## src/rtl/threadbrain_pkg.sv

```systemverilog
// Shared ISA and state definitions for the decode stage.
package threadbrain_pkg;

  typedef logic [3:0] op_t;

  localparam op_t OP_NOP  = 4'h0;
  localparam op_t OP_ADD  = 4'h1;
  localparam op_t OP_MOVE = 4'h2;
  localparam op_t OP_IN   = 4'h3;
  localparam op_t OP_OUT  = 4'h4;
  localparam op_t OP_JZ   = 4'h5;
  localparam op_t OP_JNZ  = 4'h6;
  localparam op_t OP_JMP  = 4'h7;
  localparam op_t OP_HALT = 4'hF;

  typedef enum logic {
    ST_RUN    = 1'b0,
    ST_HALTED = 1'b1
  } state_t;

  // Opcodes 8..E are undefined and execute as NOP.
  function automatic logic op_is_illegal(input op_t op);
    case (op)
      OP_NOP, OP_ADD, OP_MOVE, OP_IN, OP_OUT,
      OP_JZ, OP_JNZ, OP_JMP, OP_HALT: return 1'b0;
      default:                        return 1'b1;
    endcase
  endfunction

endpackage

```

## src/rtl/decode_skid_fifo.sv

```systemverilog
// Small skid FIFO holding {pc, word} pairs that arrive while decode is full.
module decode_skid_fifo #(
  parameter int unsigned DEPTH = 2,
  parameter int unsigned W     = 32,
  localparam int unsigned CW   = $clog2(DEPTH + 1),
  localparam int unsigned PW   = (DEPTH > 1) ? $clog2(DEPTH) : 1
) (
  input  logic          clk,
  input  logic          rst_n,
  input  logic          push,
  input  logic          pop,
  input  logic          flush,
  input  logic [W-1:0]  din,
  output logic [W-1:0]  head_c,
  output logic [CW-1:0] count,
  output logic          empty_c
);

  logic [W-1:0]  mem_q [DEPTH];
  logic [PW-1:0] rd_ptr;
  logic [PW-1:0] wr_ptr;
  logic          full;
  logic          push_ok;
  logic          pop_ok;

  function automatic logic [PW-1:0] ptr_inc(input logic [PW-1:0] p);
    return (32'(p) == DEPTH - 1) ? '0 : p + PW'(1);
  endfunction

  always_comb begin
    empty_c = (count == '0);
    full    = (count == CW'(DEPTH));
    head_c  = mem_q[rd_ptr];
    push_ok = push & !flush;
    pop_ok  = pop & !flush & !empty_c;
  end

  always_ff @(posedge clk) begin
    if (push_ok) mem_q[wr_ptr] <= din;
  end

  always_ff @(posedge clk or negedge rst_n) begin
    if (!rst_n) begin
      rd_ptr <= '0;
      wr_ptr <= '0;
      count  <= '0;
    end else if (flush) begin
      rd_ptr <= '0;
      wr_ptr <= '0;
      count  <= '0;
    end else begin
      if (push_ok) wr_ptr <= ptr_inc(wr_ptr);
      if (pop_ok)  rd_ptr <= ptr_inc(rd_ptr);
      case ({push_ok, pop_ok})
        2'b10:   count <= count + CW'(1);
        2'b01:   count <= count - CW'(1);
        default: count <= count;
      endcase
    end
  end

  // In-flight depth equals FIFO depth, so a net push into a full FIFO is a design bug.
  assert property (@(posedge clk) disable iff (!rst_n) !(push && !pop && !flush && full))
    else $error("decode_skid_fifo overflow");

endmodule

```

## src/rtl/decode.sv

```systemverilog
// Decode stage: tracks fetch latency, skids in-flight words, decodes, issues, resolves branches.
// Optional perf counters are built when DECODE_PERF_EN is defined.
module decode
  import threadbrain_pkg::*;
#(
  parameter int unsigned AW         = 16,
  parameter int unsigned DW         = 16,
  parameter int unsigned FETCH_LAT  = 2,
  parameter int unsigned SKID_DEPTH = 2
) (
  input  logic          clk,
  input  logic          rst_n,
  input  logic          core_en,
  input  logic [AW-1:0] fetch_addr,
  input  logic [DW-1:0] ins,
  output logic          stall,
  output logic          branch_en,
  output logic [AW-1:0] branch_val,
  input  logic          ex_ready,
  input  logic          zero_flag,
  output logic          dec_valid,
  output logic [3:0]    dec_op,
  output logic [15:0]   dec_imm,
  output logic [AW-1:0] dec_pc,
  output logic          illegal,
  output logic          halted,
  output logic [15:0]   perf_taken,
  output logic [15:0]   perf_stall
);

  localparam int unsigned EW = AW + DW;
  localparam int unsigned CW = $clog2(SKID_DEPTH + 1);

  state_t                       state;
  logic [FETCH_LAT-1:0]         v_pipe;
  logic [FETCH_LAT-1:0][AW-1:0] a_pipe;

  logic          run_c, arr_v_c, issue_c, taken_c, halt_issue_c, flush_c;
  logic          load_c, req_c, src_v_c;
  logic          fifo_push_c, fifo_pop_c, fifo_empty_c;
  logic [CW-1:0] fifo_count;
  logic [EW-1:0] fifo_head_c, src_c;
  logic [AW-1:0] src_pc_c;
  logic [DW-1:0] src_ins_c;

  // Issue, branch resolution, back-pressure and refill steering.
  always_comb begin
    taken_c    = 1'b0;
    branch_val = '0;
    run_c      = (state == ST_RUN);
    arr_v_c    = v_pipe[FETCH_LAT-1] & core_en;
    issue_c    = dec_valid & ex_ready;
    case (dec_op)
      OP_JMP: begin
        taken_c    = 1'b1;
        branch_val = AW'(dec_imm[11:0]);
      end
      OP_JZ: begin
        taken_c    = zero_flag;
        branch_val = dec_pc + AW'($signed(dec_imm));
      end
      OP_JNZ: begin
        taken_c    = !zero_flag;
        branch_val = dec_pc + AW'($signed(dec_imm));
      end
      default: ;
    endcase
    branch_en    = issue_c & taken_c;
    halt_issue_c = issue_c & (dec_op == OP_HALT);
    flush_c      = branch_en | halt_issue_c | !core_en;
    // Fetch honours stall over branch, so a redirect must never see stall.
    stall        = !branch_en & (!core_en | halted | (dec_valid & !ex_ready) |
                                 (fifo_count != '0));
    req_c        = branch_en | (core_en & !stall & !halt_issue_c & run_c);
    load_c       = run_c & (!dec_valid | issue_c);
    fifo_pop_c   = load_c & !fifo_empty_c & !flush_c;
    fifo_push_c  = arr_v_c & !flush_c & run_c & !(load_c & fifo_empty_c);
    src_c        = fifo_empty_c ? {a_pipe[FETCH_LAT-1], ins} : fifo_head_c;
    src_v_c      = !fifo_empty_c | arr_v_c;
    src_pc_c     = src_c[EW-1:DW];
    src_ins_c    = src_c[DW-1:0];
  end

  decode_skid_fifo #(
    .DEPTH (SKID_DEPTH),
    .W     (EW)
  ) u_skid (
    .clk     (clk),
    .rst_n   (rst_n),
    .push    (fifo_push_c),
    .pop     (fifo_pop_c),
    .flush   (flush_c),
    .din     ({a_pipe[FETCH_LAT-1], ins}),
    .head_c  (fifo_head_c),
    .count   (fifo_count),
    .empty_c (fifo_empty_c)
  );

  // In-flight tracking, decode register and run/halt state.
  always_ff @(posedge clk or negedge rst_n) begin
    if (!rst_n) begin
      state     <= ST_RUN;
      v_pipe    <= '0;
      a_pipe    <= '0;
      dec_valid <= 1'b0;
      dec_op    <= '0;
      dec_imm   <= '0;
      dec_pc    <= '0;
      illegal   <= 1'b0;
      halted    <= 1'b0;
    end else begin
      v_pipe  <= {v_pipe[FETCH_LAT-2:0] & {(FETCH_LAT-1){!flush_c}}, req_c};
      a_pipe  <= {a_pipe[FETCH_LAT-2:0], (branch_en ? branch_val : fetch_addr)};
      illegal <= issue_c & op_is_illegal(dec_op);
      if (halt_issue_c) begin
        state  <= ST_HALTED;
        halted <= 1'b1;
      end
      if (flush_c || !run_c) begin
        dec_valid <= 1'b0;
      end else if (load_c) begin
        dec_valid <= src_v_c;
        if (src_v_c) begin
          dec_op  <= src_ins_c[15:12];
          dec_imm <= 16'($signed(src_ins_c[11:0]));
          dec_pc  <= src_pc_c;
        end
      end
    end
  end

`ifdef DECODE_PERF_EN
  // Saturating event counters.
  always_ff @(posedge clk or negedge rst_n) begin
    if (!rst_n) begin
      perf_taken <= '0;
      perf_stall <= '0;
    end else begin
      if (branch_en && perf_taken != 16'hFFFF) perf_taken <= perf_taken + 16'd1;
      if (stall && core_en && perf_stall != 16'hFFFF) perf_stall <= perf_stall + 16'd1;
    end
  end
`else
  assign perf_taken = '0;
  assign perf_stall = '0;
`endif

endmodule

```

## config.mk

```make
export PLATFORM = asap7
export DESIGN_NAME = decode
export DESIGN_NICKNAME = d
export VERILOG_FILES = /design/src/rtl/threadbrain_pkg.sv /design/src/rtl/decode_skid_fifo.sv /design/src/rtl/decode.sv
export SDC_FILE = /design/constraint.sdc
export NUM_CORES = 1
export LEC_CHECK = 0
export BUFFER_PORTS_ARGS = -buffer_cell BUFx2_ASAP7_75t_R
export CELL_PAD_IN_SITES_DETAIL_PLACEMENT = 1
export CELL_PAD_IN_SITES_GLOBAL_PLACEMENT = 1
export CORE_ASPECT_RATIO = 2
export CORE_MARGIN = 1.5
export CORE_UTILIZATION = 35
export CORNER = TC
export DETAILED_ROUTE_END_ITERATION = 7
export HOLD_SLACK_MARGIN = 5.0
export PLACE_DENSITY = 0.71
export SLEW_MARGIN = 30
export SYNTH_ARGS = -nofsm -noshare
export SYNTH_HDL_FRONTEND = slang
export SYNTH_SLANG_ARGS = --single-unit
```

## constraint.sdc

```tcl
# times in ps, capacitances in fF
create_clock -name clk -period 430 [get_ports clk]
set_input_delay 21.5 -clock clk [delete_from_list [all_inputs] [get_ports clk]]
set_output_delay 21.5 -clock clk [all_outputs]
set_load 5 [all_outputs]
```

Word level (Yosys, flattened, before mapping)
Memories as Yosys holds them, arrays and structs flattened.
Cells that the tools add are included.
{"block": "word_totals", "ff_bits": 73, "mem_bits_rw": 64, "mem_bits_ro": 16, "in_bits": 37, "word_cells": 91, "mem_count": 2}
{"memory": "u_skid.mem_q", "words": 2, "word_bits": 32, "read_ports": 1, "rd_ports_with_merged_regs": 0, "wr": 1, "line_no": "decode_skid_fifo.sv:19", "source": "logic [W-1:0] mem_q [DEPTH];"}
{"memory": "(no name shown)", "words": 16, "word_bits": 1, "read_ports": 1, "rd_ports_with_merged_regs": 0, "wr": 0, "line_no": "threadbrain_pkg.sv:23", "source": "case (op)"}
{"block": "op_classes", "addsub": 5, "n_eq_ne": 6, "n_mux": 16, "n_bitwise": 31, "n_reduce_logical": 19}
{"cell": "$mux W32", "count": 1}
{"cell": "$pmux W16 S2", "count": 1}
{"cell": "$and A1 B1 Y1", "count": 21}
{"cell": "$add A16 B16 Y16", "count": 1}
{"cell": "$mux W16", "count": 1}
{"cell": "$eq A4 B3 Y1 const B", "count": 3}
{"cell": "$logic_not A1 Y1", "count": 10}
{"cell": "$mux W1", "count": 10}
{"cell": "$or A1 B1 Y1", "count": 8}
{"cell": "$reduce_bool A2 Y1", "count": 4}
{"cell": "$eq A4 B4 Y1 const B", "count": 1}
{"cell": "$pmux W2 S2", "count": 1}
{"cell": "$pmux W1 S3", "count": 1}
{"cell": "$reduce_and A3 Y1", "count": 1}
{"cell": "$reduce_bool A3 Y1", "count": 1}
{"cell": "$add A1 B1 Y1 const B", "count": 2}
{"cell": "$add A2 B1 Y2 const B", "count": 1}
{"cell": "$eq A2 B1 Y1 const B", "count": 1}
{"cell": "$eq A2 B2 Y1 const B", "count": 1}
{"cell": "$logic_not A2 Y1", "count": 1}
{"cell": "$mux W2", "count": 1}
{"cell": "$not A1 Y1", "count": 2}
{"cell": "$reduce_or A2 Y1", "count": 1}
{"cell": "$sub A2 B1 Y2 const B", "count": 1}
{"cell": "$logic_or A1 B1 Y1", "count": 1}

Logic depth before layout (Yosys ltp)
Gate-level depths: netlist (run 1).
{"block": "logic_depth", "depth_word": 13, "mapped_depth": 11, "mapped_depth_nobuf": 9}

Cells and area by module
From an unflattened synthesis (run 1), not the netlist that was laid out.
{"block": "unflattened", "cells_unflattened": 895, "area_unflattened_um2": 116.727}
{"mod": "decode", "n_inst": 1, "cells_per_inst": 558, "area_each_um2": 72.667, "seq_area_each_um2": 26.157}
{"mod": "decode_skid_fifo", "n_inst": 1, "cells_per_inst": 337, "area_each_um2": 44.061, "seq_area_each_um2": 20.179}

Worst setup path before layout (run 1)
Ideal clock, no wire load.
{"block": "synth_path", "path_type": "reg2out", "startpoint": "register dec_imm[1]", "endpoint": "output branch_val[14]", "arrival_ps": 366.7, "slack_ps": 41.8, "path_stages_with_launch": 10, "path_buffers": 0, "path_cell_list": "DFFASRHQNx1 INVx1 FAx1 MAJx2 OA211x2 OA31x2 OA21x2 AO221x1 XNOR2x2 AND2x2"}
{"block": "synth_via", "elab_chain_len": 2}
{"item": "start: declaration", "line_no": "decode.sv:23", "source": "output logic [15:0] dec_imm,"}
{"item": "start signal: assignment", "line_no": "decode.sv:125", "source": "dec_imm <= 16'($signed(src_ins_c[11:0]));"}
{"item": "$add A16 B16 Y16", "line_no": "decode.sv:60, decode.sv:64"}
{"item": "$pmux W16 S2", "line_no": "decode.sv:53", "source": "case (dec_op)"}
{"item": "end: declaration", "line_no": "decode.sv:18", "source": "output logic [AW-1:0] branch_val,"}
Every way passes these cells.

Worst setup path after layout (run 1)
{"block": "layout_path", "startpoint": "register dec_imm[0]", "endpoint": "output branch_val[14]"}
The elaborated chain is that of the path after synthesis.

==> impl_metrics.py, run 1 <==
metrics = {
    "critical_path": {
        "cp-end-kind": "primary output",
        "max_stage_delay_ps": 62,
        "crit_required_ps": 409,
        "path_cells": "NOR2x1, FAx1, MAJx2, OA211x2, OA31x2, OA21x2, AO221x1, XNOR2x2, AND2x4, BUFx6f",
        "startpoint_type": "register",
        "critPathMaxFanout": 2,
        "path_class": "reg2out",
        "slowest_stage": "DFFASRHQNx1",
        "critPathArrivalTime_ps": 413,
    },
    "floorplanning": {
        "rows": 92,
        "die_h_um": 28.0,
        "dieArea_um2": 435,
        "core_um2": 310,
        "io_pins": 126,
        "start_util_pct": 35.4,
        "die_w_um": 15.5,
    },
    "cells_and_area": {
        "synthToLayoutAreaGrowth_pct": 26.0,
        "fin_nets": 1139,
        "fin_area_um2": 138,
        "fin_util_pct": 44.6,
        "antenna_cells": 0,
        "drive_above_1_share_pct": 44.2,
    },
    "routing": {
        "avgViaCountPerCell": 6.19,
        "wl_um": 2880,
        "avgRoutedWirePerCell_um": 2.22,
        "dr.pass1.iters": 4,
        "route.m4.wl_um": 195,
        "wl_m2_um": 1000,
        "drc": 0,
        "vias": 8032,
        "ant_nets": 0,
        "initialDrtViolationCount": 188,
        "m3WireLength_um": 1610,
    },
    "pwr": {
        "ir_worst_vdd_mv": 2.85,
        "p_int_w": 0.000706,
        "switchingPower_w": 0.000215,
        "power.leakage_nw": 141,
        "seqPwrFrac_pct": 37.3,
        "comb_power_share_pct": 5.6,
        "clockPowerShare_pct": 57.0,
        "p_sw_share_pct": 23.3,
        "power_density_mw_per_mm2": 6670,
    },
    "global_routing": {
        "grt_pass1_vias": 7840,
        "grt_max_degree": 66,
        "grt_pass1_wl_um": 4330,
        "overflow": 0,
        "grt_use_total_pct": 8.04,
    },
    "cts": {
        "cts_num_sinks": 137,
        "cts_root_buf": "BUFx8",
        "cts_buffer_depth": 2,
        "path_clk_slew_ps": 13,
        "cts_tree": "done",
        "cts_htree_levels": 4,
        "numCtsBuffers": 17,
        "clk_latency_ps": 82,
    },
    "synth": {
        "synth_warnings": 1,
        "postSynthCellCount": 836,
        "synthArstFlopShare_pct": 53.3,
        "synth.area.top_cells": "DFFASRHQNx1 (25%), DFFHQNx1 (17%), NAND2x1 (8.8%), OA21x2 (8.0%), AO21x1 (6.9%)",
        "synth_area_um2": 110,
        "synth_cell_types": 45,
        "syn_area_per_cell_um2": 0.131,
        "seq_area_frac_synth_pct": 42.3,
        "synth-seq-cells": 137,
        "yosysTopAreaCell": "DFFASRHQNx1",
        "ys.flop_type": "DFFASRHQNx1",
        "synth_top_area_share_pct": 25.2,
    },
    "outcome": {
        "failed_checks": "negative setup slack",
        "status": "finished with violations",
    },
    "sta": {
        "post-route-period-util_pct": 101,
        "finalWorstSetupSlack_ps": -4.93,
        "max_clock_freq_mhz": 2300,
        "fin_skew_ps": 10.2,
        "slew_violations": 0,
        "final_hold_viol_count": 0,
        "worstMarginPinSlew_ps": 189,
        "finalSetupTns_ps": -9.33,
        "max_slew_margin_pct": 40.9,
        "setup_viol": 2,
        "fin_crit_ps": 435,
        "rsz0062_at_grt": "yes",
    },
    "worst_hold_path": {
        "hp-class": "in2reg",
    },
    "place": {
        "portBuffers": 93,
        "place_area_um2": 121,
        "pre_cts_ws_ps": 41.5,
        "gp_congestion": 0.606,
        "hpwl_um": 2080,
    },
    "run": {
        "maxCapViolations": 0,
    },
}
## area by class of cell
type	count	area (µm²)
Clock buffer	26	6.94
Sequential cell	137	46.3
Tie cell	105	4.59
Fill cell	2070	172
Clock inverter	6	0.583
Multi-Input combinational cell	497	50.9
Inverter	108	4.77
Timing Repair Buffer	235	18.7
Tap cell	184	5.37
## kinds of logic (layout without fill, tap and decap cells)
logic type	count (synthesis)	count (layout)	share of synthesized area [%]
compound gates	240	240	22.8
xor+xnor	29	29	4.27
simple gates	220	220	18.3
other cells	2	105	0.0798
buf+inv	200	375	11.3
fa+ha+maj	8	8	1.02
flops	137	137	42.3
## critical path, delay by kind of cell, from the launching register on
kind,cells,cell delay [ps]
compound gates,4,113
fa+ha+maj,2,63
flops,1,62
simple gates,2,41
xor+xnor,1,38
buf+inv,1,18
## Yosys cell counts (all sizes together), types with 2 or more instances
| cell type | n |
|---|---|
| AO221 | 2 |
| AND2 | 41 |
| OR5 | 2 |
| XOR2 | 12 |
| OA31 | 3 |
| NAND2 | 110 |
| DFFHQN | 64 |
| AO22 | 4 |
| NAND3 | 4 |
| OA22 | 2 |
| OR2 | 10 |
| OR4 | 4 |
| OA211 | 37 |
| OAI22 | 3 |
| DFFASRHQN | 73 |
| OA21 | 86 |
| NOR3 | 2 |
| OAI21 | 7 |
| AOI21 | 3 |
| MAJ | 7 |
| AND3 | 9 |
| NOR2 | 22 |
| XNOR2 | 17 |
| AND4 | 5 |
| BUF | 92 |
| INV | 108 |
| OR3 | 11 |
| AO21 | 89 |
## final timing paths
check,startpoint,endpoint,slack [ps],cells after the start
worst max-delay path,dec_imm[0],branch_val[14],-5,10
worst min-delay path,ins[12],dec_op[0],8,4
worst max register to register,dec_op[0],dec_pc[9],24,7
worst min register to register,a_pipe[11],a_pipe[27],42,1
max in group asynchronous,rst_n,dec_pc[2],323,5
min in group asynchronous,rst_n,dec_pc[6],25,5
## power groups by stage
| stage | sequential [W] | combinational (W) | clock, W |
|---|---|---|---|
| floorplan | 0.000351 | 0.0000295 | 0 |
| global placement | 0.000352 | 0.0000392 | 0 |
| detailed placement | 0.000352 | 0.0000394 | 0 |
| CTS | 0.000344 | 0.0000516 | 0.000531 |
| global route | 0.000344 | 0.0000549 | 0.000545 |
| finish | 0.000344 | 0.0000519 | 0.000526 |
## metal layers
layer / global-route usage [%] / vias up / part of all wire, %
M1: - / 3093 / -
M2: 15.4 / 4511 / 35
M3: 18.6 / 360 / 56
M4: 2.45 / 68 / 6.8
M5: 2.26 / 0 / 2.5
M6: 0 / 0 / 0
M7: 0 / - / 0
## placed cells by master, fill, tap and decap left out, types with 4 or more instances in the layout
cell type	count
OR4x1	4
AND3x1	7
OR3x1	11
OAI21x1	7
BUFx16f	16
AO21x1	86
NAND2x1	110
TIEHIx1	73
XNOR2x2	15
DFFASRHQNx1	73
OA211x2	37
BUFx2	183
DFFHQNx1	64
BUFx10	4
AND4x1	5
OA21x2	86
MAJx2	7
BUFx6f	11
NOR2x1	22
BUFx3	41
XOR2x2	12
AND2x2	40
INVx1	105
TIELOx1	32
OR2x2	10
## what timing repair did
item / in CTS / in global routing
pin swaps: 12 / 3
hold buffers: 95 / 1
hold endpoints to repair: 113 / 5
resized for setup: 14 / 4
setup buffers: 20 / 1
endpoints found under the setup margin: 10 / 8
## sequential cells by signal, summed over array words and instances (netlist names)
signal / flops
u_skid.mem_q: 64
illegal: 1
a_pipe: 32
u_skid.rd_ptr: 1
u_skid.wr_ptr: 1
dec_op: 4
u_skid.count: 2
dec_valid: 1
v_pipe: 2
dec_imm: 12
state: 1
dec_pc: 16
## through the flow
step	power, W	std cells	hold slack (ps)
2_1_floorplan	0.000381	939	0.337
3_3_place_gp	0.000391	1149	47.6
3_5_place_dp	0.000391	1149	48.4
4_1_cts	0.000926	1296	5.28
5_1_grt	0.000943	1298	5.82
6_report	0.000921	1298	7.57
No activity file was read; power rests on OpenSTA's default activity.
==> run 2, diff against run 1 <==
- CORE_ASPECT_RATIO: 2 -> 0.7
- SKIP_CTS_REPAIR_TIMING: default -> 1
==> run 2 against run 1 <==
  * The run still ends with negative setup slack unresolved
  * Sequential share of layout area increased by 0.71 points
  * Worst setup slack got worse by 35 ps
  * Non-clock buffer count increased by 12
  * Critical path type unchanged
  * Highest routed layer unchanged
==> impl_metrics.py, run 2 (synthesis results as in run 1) <==
metrics = {
    "outcome": {
        "status": "finished with violations",
        "failed_checks": "negative setup slack",
    },
    "cts": {
        "cts_num_sinks": 137,
        "clk_latency_ps": 87,
        "cts_root_buf": "BUFx4",
        "path_clk_slew_ps": 16,
        "cts_tree": "done",
        "cts_buffer_depth": 2,
        "cts_htree_levels": 4,
        "numCtsBuffers": 17,
    },
    "global_routing": {
        "grt_max_degree": 71,
        "grt_pass1_wl_um": 3970,
        "grt_use_total_pct": 7.36,
        "grt_pass1_vias": 7190,
        "overflow": 0,
    },
    "place": {
        "hpwl_um": 1930,
        "place_area_um2": 119,
        "pre_cts_ws_ps": 38.8,
        "gp_congestion": 0.572,
        "portBuffers": 93,
        "dpl.cell_count": 1072,
    },
    "critical_path": {
        "startpoint_type": "register",
        "critPathMaxFanout": 5,
        "reg2reg_depth": 8,
        "reg2reg_slack_ps": 28,
        "startpoint": "dec_imm[0]",
        "crit_required_ps": 409,
        "critPathArrivalTime_ps": 448,
        "cp-end-kind": "primary output",
        "r2r_start": "dec_op[3]",
        "reg2reg_to": "dec_pc[2]",
        "path_class": "reg2out",
    },
    "routing": {
        "ant_nets": 0,
        "dr.pass1.iters": 4,
        "vias": 8276,
        "wl_um": 2780,
        "avgRoutedWirePerCell_um": 2.25,
        "drc": 0,
        "initialDrtViolationCount": 168,
        "avgViaCountPerCell": 6.71,
    },
    "sta": {
        "setup_viol": 9,
        "fin_skew_ps": 6.54,
        "final_hold_viol_count": 0,
        "finalWorstSetupSlack_ps": -39.6,
        "post-route-period-util_pct": 109,
        "max_clock_freq_mhz": 2130,
        "fin_crit_ps": 470,
        "rsz0062_at_grt": "yes",
        "slew_violations": 0,
        "max_slew_margin_pct": 53.2,
        "worstMarginPinSlew_ps": 150,
    },
    "cells_and_area": {
        "fin_util_pct": 43.9,
        "top_register": "u_skid.mem_q",
        "drive_above_1_share_pct": 44.9,
        "regArea_um2": 46.3,
        "mostFrequentLayoutCell": "BUFx2",
        "antenna_cells": 0,
        "stdcell_count": 1234,
        "multi_input_area_um2": 50.9,
        "fin_nets": 1151,
        "largest_reg_flops": 64,
        "final_cell_mix": "BUFx2 (191), NAND2x1 (110), INVx1 (105)",
        "top_regs": "u_skid.mem_q (64), a_pipe (32), dec_pc (16)",
        "synthToLayoutAreaGrowth_pct": 23.4,
        "fin_area_um2": 135,
        "fill_cells": 1995,
    },
    "floorplanning": {
        "die_h_um": 17.8,
        "rows": 54,
        "start_util_pct": 35.6,
        "io_pins": 126,
        "die_w_um": 24.2,
        "core_um2": 308,
        "dieArea_um2": 430,
    },
    "pwr": {
        "power_density_mw_per_mm2": 6070,
        "power.leakage_nw": 139,
        "ir_worst_vdd_mv": 2.35,
        "p_total_w": 0.000820,
    },
    "run": {
        "maxCapViolations": 0,
    },
    "worst_hold_path": {
        "min_path_cells": 5,
        "hp-class": "in2reg",
        "min_from": "fetch_addr[11]",
        "hold_end": "a_pipe[11]",
    },
}
run 2: worst max path at each step:
stage	endpoint	slack, ps	depth (start not counted)
2_1_floorplan	branch_val[14]	42	9
3_3_place_gp	branch_val[14]	40	10
3_5_place_dp	branch_val[14]	39	10
4_1_cts	branch_val[14]	-56	10
5_1_grt	branch_val[14]	-55	10
6_report	branch_val[14]	-40	10
run 2: area by class of cell:
class / instances / share of cell area [%]
Inverter: 108 / 3.52
Tap cell: 108 / 2.33
Clock buffer: 24 / 3.76
Timing Repair Buffer: 247 / 14.3
Sequential cell: 137 / 34.3
Tie cell: 105 / 3.40
Multi-Input combinational cell: 497 / 37.6
Clock inverter: 8 / 0.755
run 2: critical path, stage by stage, from the launching register on:
cell	delay, ps
DFFASRHQNx1	74
NOR2x1	26
FAx1	35
MAJx2	38
OA211x2	30
OA31x2	29
OA21x2	24
AO221x1	30
XNOR2x2	38
AND2x4	19
BUFx6f	18
run 2: layer usage:
layer | wire length, µm | track usage, % | vias to the layer above
M5 | 94 | 1.98 | 0
M2 | 1120 | 16.7 | 4652
M1 | - | - | 3116
M6 | 0 | 0 | 0
M4 | 184 | 2.49 | 117
M3 | 1370 | 14.7 | 391
M7 | 0 | 0 | -
run 2: stage by stage:
stage | TNS [ps] | hold WS (ps)
6_report | -166 | 10.1
2_1_floorplan | 0 | 0.337
3_5_place_dp | 0 | 17.8
3_3_place_gp | 0 | 17.4
5_1_grt | -283 | 4.69
4_1_cts | -265 | -75.4
run 2: where the power goes:
| group | internal (W) | leakage, nW | total (W) | switching [W] |
|---|---|---|---|---|
| Combinational | 0.0000217 | 103 | 0.0000525 | 0.0000307 |
| Clock | 0.000257 | 8.67 | 0.000426 | 0.000168 |
| Sequential | 0.000340 | 27.5 | 0.000342 | 0.00000240 |
| Total | 0.000619 | 139 | 0.000820 | 0.000202 |
